--- config.mk ---
export PLATFORM = asap7
export DESIGN_NAME = pc_gen
export DESIGN_NICKNAME = d
export VERILOG_FILES = /design/src/rtl/pc_pkg.sv /design/src/rtl/pc_ras.sv /design/src/rtl/pc_gen.sv
export SDC_FILE = /design/constraint.sdc
export NUM_CORES = 1
export LEC_CHECK = 0
export BUFFER_PORTS_ARGS = -buffer_cell BUFx2_ASAP7_75t_R
export CAP_MARGIN = 40
export CORE_MARGIN = 1
export CORE_UTILIZATION = 47
export CORNER = BC
export CTS_CLUSTER_DIAMETER = 25
export DETAILED_ROUTE_END_ITERATION = 16
export GPL_ROUTABILITY_DRIVEN = 0
export MAX_ROUTING_LAYER = M5
export PLACE_DENSITY = 0.76
export SLEW_MARGIN = 10
export SYNTH_ARGS = -nofsm -noshare
export SYNTH_HDL_FRONTEND = slang
export SYNTH_SLANG_ARGS = --single-unit
--- constraint.sdc ---
# times in ps, capacitances in fF
create_clock -name clk -period 235 [get_ports clk]
set_clock_uncertainty 5 [all_clocks]
set_input_delay 23.5 -clock clk [delete_from_list [all_inputs] [get_ports clk]]
set_output_delay 23.5 -clock clk [all_outputs]
set_load 1 [all_outputs]
--- src/rtl/pc_pkg.sv ---
`default_nettype none
// ============================================================================
//  Module      : pc_pkg
//  Description : Shared constants and types for the fetch-stage program
//                counter generator (pc_gen) and its return-address stack.
//                - c_reset_vec / c_exc_vec / c_step : default vectors and step
//                - c_ras_depth                      : default RAS depth
//                - pc_sel_e                         : next-PC source select
//  Revision    : 1.0 - initial release
// ============================================================================
package pc_pkg;

    localparam logic [31:0] c_reset_vec = 32'h0000_0000;
    localparam logic [31:0] c_exc_vec   = 32'h0000_0080;
    localparam int unsigned c_step      = 4;
    localparam int unsigned c_ras_depth = 4;

    // Next-PC source, listed from lowest to highest priority.
    typedef enum logic [2:0] {
        SEL_HOLD  = 3'd0,
        SEL_SEQ   = 3'd1,
        SEL_RAS   = 3'd2,
        SEL_REDIR = 3'd3,
        SEL_EXC   = 3'd4
    } pc_sel_e;

endpackage : pc_pkg
`default_nettype wire

--- src/rtl/pc_ras.sv ---
`default_nettype none
// ============================================================================
//  Module      : pc_ras
//  Description : Circular return-address stack. Push writes at the pointer
//                and advances it; pop retreats it. When full, a push
//                overwrites the oldest entry and the count saturates.
//                Push and pop together replace the top entry in place.
//                State updates on the falling edge of clk.
//  Ports       : clk, rst        - clock (falling edge), async high reset
//                push, push_data - push request and the address to push
//                pop             - pop request (ignored while empty)
//                top             - current top-of-stack entry
//                count           - number of valid entries (0..DEPTH)
//  Revision    : 1.0 - initial release
// ============================================================================
module pc_ras
    import pc_pkg::*;
#(
    parameter int unsigned WIDTH = 32,
    parameter int unsigned DEPTH = c_ras_depth
) (
    input  logic                       clk,
    input  logic                       rst,
    input  logic                       push,
    input  logic                       pop,
    input  logic [WIDTH-1:0]           push_data,
    output logic [WIDTH-1:0]           top,
    output logic [$clog2(DEPTH):0]     count
);

    localparam int unsigned PW = $clog2(DEPTH);
    localparam int unsigned CW = PW + 1;
    localparam logic [CW-1:0] c_full = CW'(DEPTH);

    logic [WIDTH-1:0] r_mem [DEPTH];
    logic [PW-1:0]    r_ptr;      // next free slot
    logic [CW-1:0]    r_count;
    logic [PW-1:0]    w_top_idx;
    logic             w_do_pop;

    assign w_top_idx = r_ptr - PW'(1);
    assign w_do_pop  = pop && (r_count != '0);
    assign top       = r_mem[w_top_idx];
    assign count     = r_count;

    // Storage carries no reset; its contents are meaningless while count is 0.
    // A simultaneous pop+push lands on the current top slot instead of the
    // free slot, which is what makes the pair behave as "replace top".
    always_ff @(negedge clk) begin
        if (push) begin
            r_mem[w_do_pop ? w_top_idx : r_ptr] <= push_data;
        end
    end

    always_ff @(negedge clk or posedge rst) begin
        if (rst) begin
            r_ptr   <= '0;
            r_count <= '0;
        end else if (push && !w_do_pop) begin
            r_ptr <= r_ptr + PW'(1);   // wraps modulo DEPTH (power of two)
            if (r_count != c_full) begin
                r_count <= r_count + CW'(1);
            end
        end else if (w_do_pop && !push) begin
            r_ptr   <= w_top_idx;
            r_count <= r_count - CW'(1);
        end
    end

endmodule : pc_ras
`default_nettype wire

--- src/rtl/pc_gen.sv ---
`default_nettype none
// ============================================================================
//  Module      : pc_gen
//  Description : Fetch-stage program counter generator. Next PC is chosen
//                by priority: exception, redirect, RAS return prediction,
//                sequential step, hold (cache miss). State updates on the
//                falling edge of clk; rst is asynchronous active-high.
//                Build option: define PC_RAS_EN to include the return-
//                address stack; without it ras_count and ret_miss read 0,
//                call is ignored and ret is a plain sequential advance.
//  Ports       : clk, rst                   - clock, async reset
//                hit                        - fetch accepted
//                exception                  - trap, loads EXC_VEC
//                redirect_valid/_target     - resolved redirect
//                call, ret                  - fetched insn is call/return
//                pc, pc_plus                - fetch PC and pc + STEP
//                ras_count                  - valid RAS entries
//                ret_miss                   - return taken with empty RAS
//  Revision    : 1.0 - initial release
// ============================================================================
module pc_gen
    import pc_pkg::*;
#(
    parameter int unsigned      WIDTH     = 32,
    parameter logic [WIDTH-1:0] RESET_VEC = WIDTH'(c_reset_vec),
    parameter logic [WIDTH-1:0] EXC_VEC   = WIDTH'(c_exc_vec),
    parameter int unsigned      STEP      = c_step,
    parameter int unsigned      RAS_DEPTH = c_ras_depth
) (
    input  logic                          clk,
    input  logic                          rst,
    input  logic                          hit,
    input  logic                          exception,
    input  logic                          redirect_valid,
    input  logic [WIDTH-1:0]              redirect_target,
    input  logic                          call,
    input  logic                          ret,
    output logic [WIDTH-1:0]              pc,
    output logic [WIDTH-1:0]              pc_plus,
    output logic [$clog2(RAS_DEPTH):0]    ras_count,
    output logic                          ret_miss
);

    localparam int unsigned CW = $clog2(RAS_DEPTH) + 1;

    logic [WIDTH-1:0] r_pc;
    logic [WIDTH-1:0] w_pc_plus;
    logic [WIDTH-1:0] w_pc_next;
    pc_sel_e          w_sel;

    // Modulo 2^WIDTH by construction; wrap-around raises no flag.
    assign w_pc_plus = r_pc + WIDTH'(STEP);
    assign pc        = r_pc;
    assign pc_plus   = w_pc_plus;

`ifdef PC_RAS_EN
    logic             w_push;
    logic             w_pop;
    logic             w_miss;
    logic [WIDTH-1:0] w_ras_top;
    logic [CW-1:0]    w_ras_count;
    logic             r_ret_miss;

    pc_ras #(
        .WIDTH (WIDTH),
        .DEPTH (RAS_DEPTH)
    ) u_ras (
        .clk       (clk),
        .rst       (rst),
        .push      (w_push),
        .pop       (w_pop),
        .push_data (w_pc_plus),
        .top       (w_ras_top),
        .count     (w_ras_count)
    );

    assign ras_count = w_ras_count;
    assign ret_miss  = r_ret_miss;
`else
    logic w_unused_ras;

    assign w_unused_ras = call | ret;
    assign ras_count    = '0;
    assign ret_miss     = 1'b0;
`endif

    // Source selection. Exception and redirect override the cache-miss
    // stall and suppress any call/ret side effects on the stack.
    always_comb begin
        w_sel  = SEL_HOLD;
`ifdef PC_RAS_EN
        w_push = 1'b0;
        w_pop  = 1'b0;
        w_miss = 1'b0;
`endif
        if (exception) begin
            w_sel = SEL_EXC;
        end else if (redirect_valid) begin
            w_sel = SEL_REDIR;
        end else if (hit) begin
            w_sel = SEL_SEQ;
`ifdef PC_RAS_EN
            // A call in the same cycle as a return still pushes; the stack
            // turns pop+push into a top replacement, or a plain push when
            // the return found it empty.
            w_push = call;
            if (ret) begin
                if (w_ras_count != '0) begin
                    w_sel = SEL_RAS;
                    w_pop = 1'b1;
                end else begin
                    w_miss = 1'b1;
                end
            end
`endif
        end
    end

    always_comb begin
        w_pc_next = r_pc;
        case (w_sel)
            SEL_EXC:   w_pc_next = EXC_VEC;
            SEL_REDIR: w_pc_next = redirect_target;
`ifdef PC_RAS_EN
            SEL_RAS:   w_pc_next = w_ras_top;
`endif
            SEL_SEQ:   w_pc_next = w_pc_plus;
            default:   w_pc_next = r_pc;
        endcase
    end

    always_ff @(negedge clk or posedge rst) begin
        if (rst) begin
            r_pc <= RESET_VEC;
        end else begin
            r_pc <= w_pc_next;
        end
    end

`ifdef PC_RAS_EN
    // Registered pulse: follows the select decision each edge, so it is
    // high for exactly one cycle after a return that found the stack empty.
    always_ff @(negedge clk or posedge rst) begin
        if (rst) begin
            r_ret_miss <= 1'b0;
        end else begin
            r_ret_miss <= w_miss;
        end
    end
`endif

endmodule : pc_gen
`default_nettype wire

==> results.py, run 1 <==
metrics = {
    "drt": {
        "vias": 4101,
        "drc": 0,
        "ant_nets": 0,
        "avgRoutedWirePerCell_um": 1.97,
        "via_per_inst": 6.56,
        "drt_first_pass_iters": 4,
        "routed_wl_mm": 1.23,
        "drt_iter0_drc": 93,
    },
    "grt": {
        "first_global_vias": 3943,
        "grt_pass1_wl_mm": 1.81,
        "grt_max_degree": 33,
        "grt.overflow.total": 0,
        "grt_usage": 0.151,
    },
    "timing": {
        "hold_viol_final": 0,
        "setup_violations": 64,
        "relSlewSlack": 0.844,
        "tightest_slew_ps": 50.0,
        "grt_setup_unrepaired": "yes",
        "fin_ws_ps": -161,
        "slew_violations": 0,
        "hold_ws_ps": 50.6,
    },
    "power": {
        "seqPwrFrac": 0.221,
        "p_sw_frac": 0.356,
        "vdd_drop_max_v": 0.00383,
        "p_comb_frac": 0.337,
        "totalPowerFinal_mw": 0.726,
        "power.switching_mw": 0.258,
        "p_leak_nw": 45.0,
        "p_clk_frac": 0.442,
        "powerDensity_mw_per_mm2": 11400,
        "p_int_mw": 0.468,
    },
    "run": {
        "maxCapViolations": 0,
    },
    "yosys": {
        "synth_top_flop_cell": "DFFASRHQNx1",
        "syn_area_per_cell_sq_um": 0.129,
        "synth_common_cells": "INVx1, DFFASRHQNx1, XNOR2x2",
        "syn_area_sq_um": 37.5,
        "synth_cell_type_count": 37,
        "synthArstFlopShare": 1.00,
        "synth_most_common_cell": "INVx1",
        "ys_ff_latch": 32,
        "yosysTopAreaCell": "DFFASRHQNx1",
        "netlist_top_cells_area": "DFFASRHQNx1, XNOR2x2, INVx1",
        "yosys.area.top_type_share": 0.323,
        "synth_seq_area_share": 0.323,
        "postSynthCellCount": 290,
        "yosysWarningCount": 1,
    },
    "clock_network": {
        "clk_pin_slew_worst_paths_ps": 11,
        "cts_hold_buf": 0,
        "clk_path_buf_depth": 2,
        "clk_latency_ps": 51,
        "numCtsBuffers": 5,
        "htree_num_levels": 2,
        "cts_root_buf": "BUFx2",
        "cts_tree": "built",
        "clock-sinks": 32,
    },
    "worst_setup_path": {
        "cp_slowest_cell": "DFFASRHQNx1",
        "crit_type": "reg -> out",
        "worstReg2RegStart": "pc[4]$_DFFE_NP0P_",
        "slowest_delay_ps": 43,
        "crit_arrival_ps": 367,
        "crit_top_cell": "BUFx3",
        "timing.rr.end": "pc[10]$_DFFE_NP0P_",
        "worstPathBufferInverterCount": 2,
        "cp.required_ps": 207,
        "cp_cell_sequence": "OR4x2 -> BUFx3 -> OR3x2 -> OR4x1 -> OAI21x1 -> AND2x2 -> BUFx3",
        "crit_fanout": 4,
        "reg2reg_depth": 9,
        "path_delay_family": "simple AND/OR/NAND/NOR gates",
        "endpoint_kind": "output pin",
        "ff2ff_setup_slack_ps": 4,
        "startpoint": "pc[13]$_DFFE_NP0P_",
        "start_kind": "register",
    },
    "min_path": {
        "min-delay-start": "pc[21]$_DFFE_NP0P_",
        "hold_end": "pc[21]$_DFFE_NP0P_",
        "worst_hold_path_type": "reg -> reg",
        "hold_depth": 2,
    },
    "floorplan": {
        "initial_utilization": 0.490,
        "io_pins": 107,
        "dieArea_sq_um": 120,
        "die_w_um": 10.9,
        "core_area_sq_um": 76.5,
        "rows": 32,
        "die-height_um": 10.9,
    },
    "placed_design": {
        "port_buffers": 100,
        "place_inst": 549,
        "dp.final_hpwl_um": 832,
    },
    "cells_and_area": {
        "final_cells": 625,
        "antenna_cells": 0,
        "final_nets": 599,
        "drive_gt1_frac": 0.615,
        "syn2layout_area_growth_pct": 70.5,
        "fill_cells": 331,
        "largest_reg_flops": 32,
        "postLayoutCoreUtil": 0.836,
    },
    "status": {
        "status": "finished, violations left",
        "violations": "setup timing",
    },
}
==> layer usage <==
layer / wire length (um) / global-route usage / vias to the layer above / part of all wire
M4: 151 / 0.0415 / 84 / 0.12
M3: 624 / 0.243 / 395 / 0.51
M5: 66 / 0.0449 / 0 / 0.053
M7: 0 / - / - / 0
M2: 391 / 0.236 / 2111 / 0.32
M1: - / - / 1511 / -
M6: 0 / - / 0 / 0
==> final cells by class <==
type,instances,area (sq um),share of cell area
Multi-Input combinational cell,188,22.4,0.351
Timing Repair Buffer,224,20.8,0.325
Sequential cell,32,12.1,0.190
Inverter,41,2.48,0.0388
Tap cell,64,1.87,0.0292
Tie cell,36,1.57,0.0246
Clock inverter,32,1.40,0.0219
Clock buffer,8,1.27,0.0198
==> metrics by stage <==
step                      TNS, ps  instance area (sq um)  worst slack (ps)
after CTS                   -5528                   61.6              -160
after global routing        -6155                   63.9              -167
after floorplan             -2691                   40.1              -126
after global placement      -3322                   54.3              -114
final                       -5770                   63.9              -161
after detailed placement    -3381                   54.3              -115
==> cell families after synthesis <==
family          share of synthesized area
simple gates                        0.249
buf+inv                             0.105
compound gates                      0.209
flops                               0.323
xor+xnor                            0.111
other cells                       0.00233
==> worst reg2reg max path, stage delays in order (launching register included) <==
cell	delay (ps)
DFFASRHQNx1	42
OR5x1	40
BUFx3	18
BUFx6f	14
BUFx6f	15
OR4x1	31
BUFx3	17
INVx2	5
AO32x1	18
AO21x1	13
==> power groups by stage <==
| stage | clock network [mW] | registers [mW] | logic, mW |
|---|---|---|---|
| after floorplan | 0.0419 | 0.169 | 0.110 |
| after global placement | 0.0419 | 0.163 | 0.195 |
| after detailed placement | 0.0419 | 0.163 | 0.197 |
| after CTS | 0.315 | 0.160 | 0.231 |
| after global routing | 0.338 | 0.161 | 0.253 |
| final | 0.321 | 0.161 | 0.245 |
==> timing repair <==
item / CTS / global route
gates resized for setup: 124 / 36
setup endpoints to repair: 64 / 65
setup buffers: 23 / 30
pin swaps: 19 / 33
cloned: 0 / 0
==> cells in the final DEF (no fill, tap or decap), drive strengths merged, types with 8 or more instances in the layout <==
cell type / n
OR3: 20
XNOR2: 25
DFFASRHQN: 32
AO21: 16
OR4: 13
NOR2: 14
OA21: 8
BUF: 232
NAND2: 8
AND2: 14
AO32: 13
TIEHI: 32
INV: 73
==> worst max-delay path by stage <==
stage / endpoint / slack (ps) / cells past startpoint
2_1_floorplan: pc_plus[27] / -126 / 7
3_3_place_gp: pc_plus[31] / -114 / 6
3_5_place_dp: pc_plus[31] / -115 / 6
4_1_cts: pc_plus[19] / -160 / 6
5_1_grt: pc_plus[31] / -167 / 6
6_report: pc_plus[23] / -161 / 7
(Power assumes the default switching activity.)
==> run 2, diff against run 1 <==
Settings changed: ABC_AREA from default to 1, CORE_UTILIZATION 47 to 48.
==> run 2 against run 1 <==
The flow still finishes with violations (setup timing). Core utilization shrank 2.8 points. Die area increased by 13%. Clock power decreased by 38%. Clock-buffer cell count shrank 3. Routed wire length grew 9.7%. Sequential cell count stayed put. Sequential power rose by 12%. Register-to-register slack gained 16 ps. Synthesized area rose by 18%. Via count is 8.3% higher. Total power down 8.7%. Largest cell class unchanged. Largest power group is now combinational logic.
==> results.py, run 2 <==
metrics = {
    "worst_setup_path": {
        "crit_arrival_ps": 344,
        "crit_type": "reg -> out",
        "cp.required_ps": 207,
        "start_kind": "register",
        "endpoint_kind": "output pin",
        "crit_fanout": 3,
    },
    "cells_and_area": {
        "antenna_cells": 0,
        "largest_reg_flops": 32,
        "layout_commonest_cell": "BUFx3",
        "fill_cells": 393,
        "postLayoutCoreUtil": 0.807,
        "drive_gt1_frac": 0.529,
        "layout_common_cells": "BUFx3, INVx1, NAND2x1",
        "regArea_sq_um": 12.1,
        "final_cell_area_sq_um": 72.9,
        "multi_input_area_sq_um": 29.8,
        "final_cells": 730,
        "syn2layout_area_growth_pct": 64.8,
        "final_nets": 699,
    },
    "placed_design": {
        "port_buffers": 100,
        "dp.final_hpwl_um": 996,
        "place_inst": 661,
        "pre_cts_slack_ps": -83.7,
        "placed_area_sq_um": 65.5,
    },
    "yosys": {
        "synth_seq_area_share": 0.274,
        "yosysWarningCount": 1,
        "syn_area_per_cell_sq_um": 0.123,
        "synth_cell_type_count": 26,
        "yosysTopAreaCell": "DFFASRHQNx1",
        "synth_most_common_cell": "NAND2x1",
        "synth_common_cells": "NAND2x1, NOR2x1, INVx1",
        "synth_top_flop_cell": "DFFASRHQNx1",
        "netlist_top_cells_area": "DFFASRHQNx1, AOI21x1, NAND2x1",
        "ys_ff_latch": 32,
        "yosys.area.top_type_share": 0.274,
        "postSynthCellCount": 360,
        "synthArstFlopShare": 1.00,
        "syn_area_sq_um": 44.3,
    },
    "timing": {
        "hold_ws_ps": 47.6,
        "setup_violations": 64,
        "hold_viol_final": 0,
        "tightest_slew_ps": 50.2,
        "relSlewSlack": 0.843,
        "grt_setup_unrepaired": "yes",
        "setup_tns_ps": -5426,
        "fin_ws_ps": -138,
        "slew_violations": 0,
    },
    "floorplan": {
        "initial_utilization": 0.490,
        "rows": 35,
        "die_w_um": 11.6,
        "core_area_sq_um": 90.3,
        "dieArea_sq_um": 135,
        "io_pins": 107,
        "die-height_um": 11.6,
    },
    "power": {
        "power.switching_mw": 0.283,
        "p_leak_nw": 48.1,
        "vdd_drop_max_v": 0.00313,
        "p_clk_frac": 0.301,
        "p_int_mw": 0.380,
        "p_sw_frac": 0.427,
        "totalPowerFinal_mw": 0.663,
        "seqPwrFrac": 0.272,
        "p_comb_frac": 0.428,
        "powerDensity_mw_per_mm2": 9100,
    },
    "drt": {
        "vias": 4442,
        "drt_iter0_drc": 38,
        "m4_length_um": 137,
        "m2_length_um": 423,
        "drc": 0,
        "m3_length_um": 722,
        "avgRoutedWirePerCell_um": 1.85,
        "routed_wl_mm": 1.35,
        "via_per_inst": 6.08,
        "ant_nets": 0,
        "drt_first_pass_iters": 4,
    },
    "min_path": {
        "worst_hold_path_type": "reg -> reg",
    },
    "clock_network": {
        "cts_tree": "built",
        "clk_path_buf_depth": 2,
        "cts_root_buf": "BUFx2",
        "htree_num_levels": 2,
        "cts_hold_buf": 0,
        "clk_pin_slew_worst_paths_ps": 11,
        "clock-sinks": 32,
        "clk_latency_ps": 50,
        "numCtsBuffers": 5,
    },
    "grt": {
        "first_global_vias": 4558,
        "grt.overflow.total": 0,
        "grt_max_degree": 33,
        "grt_pass1_wl_mm": 2.09,
        "grt_usage": 0.155,
    },
    "status": {
        "violations": "setup timing",
        "status": "finished, violations left",
    },
    "run": {
        "maxCapViolations": 0,
    },
}
[run 2: cell count changes in the layout (fill, tap and decap cells not counted), moves of 13 or more]
cell	change
BUFx3	+27
NAND2x1	+39
OR3x1	-16
AOI21x1	+34
XNOR2x2	-25
NOR2x1	+36
AND3x1	+13
[run 2: metal layers]
metal  part of all wire  track usage  vias up
M5                0.051       0.0435        0
M6                    0            -        0
M1                    -            -     1707
M2                 0.31        0.231     2311
M7                    0            -        -
M4                 0.10       0.0331       90
M3                 0.53        0.270      334
[run 2: path summary, 6_finish.rpt]
check	slack, ps	endpoint	depth (start not counted)	from
max	-138	pc_plus[16]	8	pc[14]$_DFFE_NP0P_
min	48	pc[0]$_DFFE_NP0P_	2	pc[0]$_DFFE_NP0P_
max reg2reg	21	pc[24]$_DFFE_NP0P_	10	pc[7]$_DFFE_NP0P_
min reg2reg	48	pc[0]$_DFFE_NP0P_	2	pc[0]$_DFFE_NP0P_
max in group asynchronous	101	pc[29]$_DFFE_NP0P_	3	rst
min in group asynchronous	105	pc[5]$_DFFE_NP0P_	3	rst
[run 2: cell type report]
cell class                      count  share of cell area
Inverter                           46              0.0340
Clock inverter                     34              0.0208
Multi-Input combinational cell    257               0.409
Tie cell                           36              0.0216
Clock buffer                        5             0.00500
Tap cell                           70              0.0280
Timing Repair Buffer              250               0.315
Sequential cell                    32               0.166
[run 2: critical path, cell delays in order, from the launching register on]
cell and delay, ps:
DFFASRHQNx1 52, NOR2x1 24, NAND2x1 20, NOR2x1 15, NAND2x1 14, BUFx3 15, NAND2x1 7, AND2x2 16
BUFx3 12
[run 2: power by group through the flow]
stage	clock (mW)	combinational, mW	sequential [mW]
finish	0.200	0.284	0.180
global route	0.220	0.294	0.181
CTS	0.199	0.276	0.180
detailed placement	0.0419	0.246	0.182
global placement	0.0419	0.243	0.182
floorplan	0.0419	0.132	0.185
[run 2: cell families after synthesis]
group | share of synthesized area
buffers and inverters | 0.0853
and+or+nand+nor | 0.375
AOI/OAI and AO/OA | 0.216
other | 0.00198
xor gates and xnor gates | 0.0471
DFF | 0.274
[run 2: repair_timing]
| item | CTS | global route |
|---|---|---|
| pin swaps | 42 | 30 |
| gates cloned | 0 | 0 |
| endpoints found under the setup margin | 64 | 64 |
| gates resized for setup | 106 | 11 |
| setup buffers | 28 | 19 |
==> run 3, diff against run 2 <==
Settings changed: CTS_BUF_LIST from default to BUFx16f_ASAP7_75t_R.
==> run 3 against run 2 <==
The flow still finishes with violations (setup timing). Critical path depth grew 1. Register-to-register slack lost 11 ps. First-iteration DRC count grew 47%. Non-clock buffer count grew 1. Cell count grew 0.14%. Core utilization grew 1.8 points. Sequential cell count is the same. Sequential share of layout area shrank 0.37 points. Sequential power is essentially flat. Combinational power is essentially flat. Clock-buffer cell count is the same. Largest cell class unchanged.
==> results.py, run 3 (same netlist as run 2, synthesis figures left out) <==
metrics = {
    "worst_setup_path": {
        "crit_type": "reg -> out",
        "start_kind": "register",
        "cp_slowest_cell": "DFFASRHQNx1",
        "crit_top_cell": "BUFx3",
        "cp.required_ps": 207,
        "worstPathBufferInverterCount": 3,
        "crit_fanout": 3,
        "cp_cell_sequence": "NOR2x1 -> NAND2x2 -> BUFx3 -> NOR2x2 -> NAND2x1 -> BUFx3 -> NAND2x1 -> AND2x2 -> BUFx3",
        "crit_arrival_ps": 339,
        "path_delay_family": "simple AND/OR/NAND/NOR gates",
        "endpoint_kind": "output pin",
        "slowest_delay_ps": 50,
    },
    "drt": {
        "routed_wl_mm": 1.44,
        "ant_nets": 0,
        "via_per_inst": 6.22,
        "drc": 0,
        "drt_iter0_drc": 56,
        "avgRoutedWirePerCell_um": 1.97,
        "drt_first_pass_iters": 3,
        "vias": 4548,
    },
    "grt": {
        "grt.overflow.total": 0,
        "first_global_vias": 4624,
        "grt_max_degree": 33,
        "grt_pass1_wl_mm": 2.19,
        "grt_usage": 0.165,
    },
    "clock_network": {
        "clock-sinks": 32,
        "clk_pin_slew_worst_paths_ps": 7,
        "clk_path_buf_depth": 2,
        "htree_num_levels": 2,
        "cts_root_buf": "BUFx16f",
        "cts_tree": "built",
        "cts_hold_buf": 0,
        "clk_latency_ps": 41,
        "numCtsBuffers": 5,
    },
    "power": {
        "vdd_drop_max_v": 0.00542,
        "p_sw_frac": 0.360,
        "totalPowerFinal_mw": 0.854,
        "p_leak_nw": 49.9,
        "power.switching_mw": 0.308,
        "p_comb_frac": 0.335,
        "p_clk_frac": 0.453,
        "seqPwrFrac": 0.212,
        "p_int_mw": 0.546,
        "powerDensity_mw_per_mm2": 11400,
    },
    "timing": {
        "hold_viol_final": 0,
        "setup_violations": 64,
        "fin_ws_ps": -133,
        "grt_setup_unrepaired": "yes",
        "tightest_slew_ps": 54.3,
        "slew_violations": 0,
        "relSlewSlack": 0.830,
    },
    "cells_and_area": {
        "final_cell_area_sq_um": 74.6,
        "antenna_cells": 0,
        "syn2layout_area_growth_pct": 68.5,
        "layout_common_cells": "BUFx3, INVx1, NAND2x1",
        "final_nets": 700,
        "largest_reg_flops": 32,
        "drive_gt1_frac": 0.534,
        "layout_commonest_cell": "BUFx3",
    },
    "placed_design": {
        "port_buffers": 100,
        "dp.final_hpwl_um": 996,
        "placed_area_sq_um": 65.5,
    },
    "floorplan": {
        "rows": 35,
        "io_pins": 107,
        "core_area_sq_um": 90.3,
        "die-height_um": 11.6,
        "dieArea_sq_um": 135,
        "die_w_um": 11.6,
        "initial_utilization": 0.490,
    },
    "status": {
        "violations": "setup timing",
        "status": "finished, violations left",
    },
    "min_path": {
        "worst_hold_path_type": "reg -> reg",
    },
    "run": {
        "maxCapViolations": 0,
    },
}
## run 3: cell count changes in the layout (fill, tap and decap cells not counted), moves of 2 or more
cell     change
NAND2x1      -2
BUFx16f      +5
BUFx2        -5
NAND2x2      +2
## run 3: final timing paths
path                                         from                  to  slack (ps)  cells past startpoint
max in group asynchronous                     rst  pc[30]$_DFFE_NP0P_          90                      3
worst max-delay path            pc[7]$_DFFE_NP0P_         pc_plus[16]        -133                      9
worst min register to register  pc[0]$_DFFE_NP0P_   pc[0]$_DFFE_NP0P_          47                      2
worst max register to register  pc[2]$_DFFE_NP0P_  pc[24]$_DFFE_NP0P_           9                     11
min in group asynchronous                     rst   pc[7]$_DFFE_NP0P_         112                      3
worst min-delay path            pc[0]$_DFFE_NP0P_   pc[0]$_DFFE_NP0P_          47                      2
## run 3: stage by stage
| stage | utilization | worst slack [ps] | instances | setup TNS (ps) | hold slack (ps) |
|---|---|---|---|---|---|
| after floorplan | - | -80.6 | 394 | -1865 | 37.2 |
| final | 0.826 | -133 | 731 | -4839 | 47.0 |
| after CTS | 0.803 | -127 | 715 | -4655 | 46.8 |
| after global routing | 0.826 | -137 | 731 | -5067 | 49.0 |
| after detailed placement | 0.725 | -83.7 | 661 | -2741 | 45.4 |
| after global placement | 0.725 | -80.6 | 661 | -2652 | 45.0 |
## run 3: metal layers
| metal | GRT usage | up-vias | wire, um |
|---|---|---|---|
| M6 | - | 0 | 0 |
| M3 | 0.293 | 363 | 784 |
| M4 | 0.0358 | 88 | 151 |
| M7 | - | - | 0 |
| M2 | 0.233 | 2389 | 431 |
| M1 | - | 1708 | - |
| M5 | 0.0502 | 0 | 74 |
## run 3: worst register-to-register path: cells and delay by family, from the launching register on
family	cells	stage delay, ps
AO/OA/AOI/OAI	1	10
flip-flops	1	48
AND/OR/NAND/NOR	6	101
buffers and inverters	4	46
## run 3: repair_timing
item / CTS / global route
pin swaps: 46 / 25
gates resized for setup: 106 / 17
setup buffers: 27 / 25
endpoints found under the setup margin: 64 / 64
## run 3: power groups by stage
stage	registers, mW	clock network (mW)	logic, mW
3_3_place_gp	0.182	0.0419	0.243
2_1_floorplan	0.185	0.0419	0.132
6_report	0.181	0.387	0.286
5_1_grt	0.182	0.406	0.296
4_1_cts	0.181	0.384	0.273
3_5_place_dp	0.182	0.0419	0.246
## run 3: area by class of cell
cell class,count,area (sq um)
clock inverter,34,1.52
sequential,32,12.1
inverter,46,2.49
multi-input combinational,257,30.1
clock buffer,5,1.60
tap,70,2.04
fill,362,15.7
timing repair buffer,251,23.2
tie,36,1.57
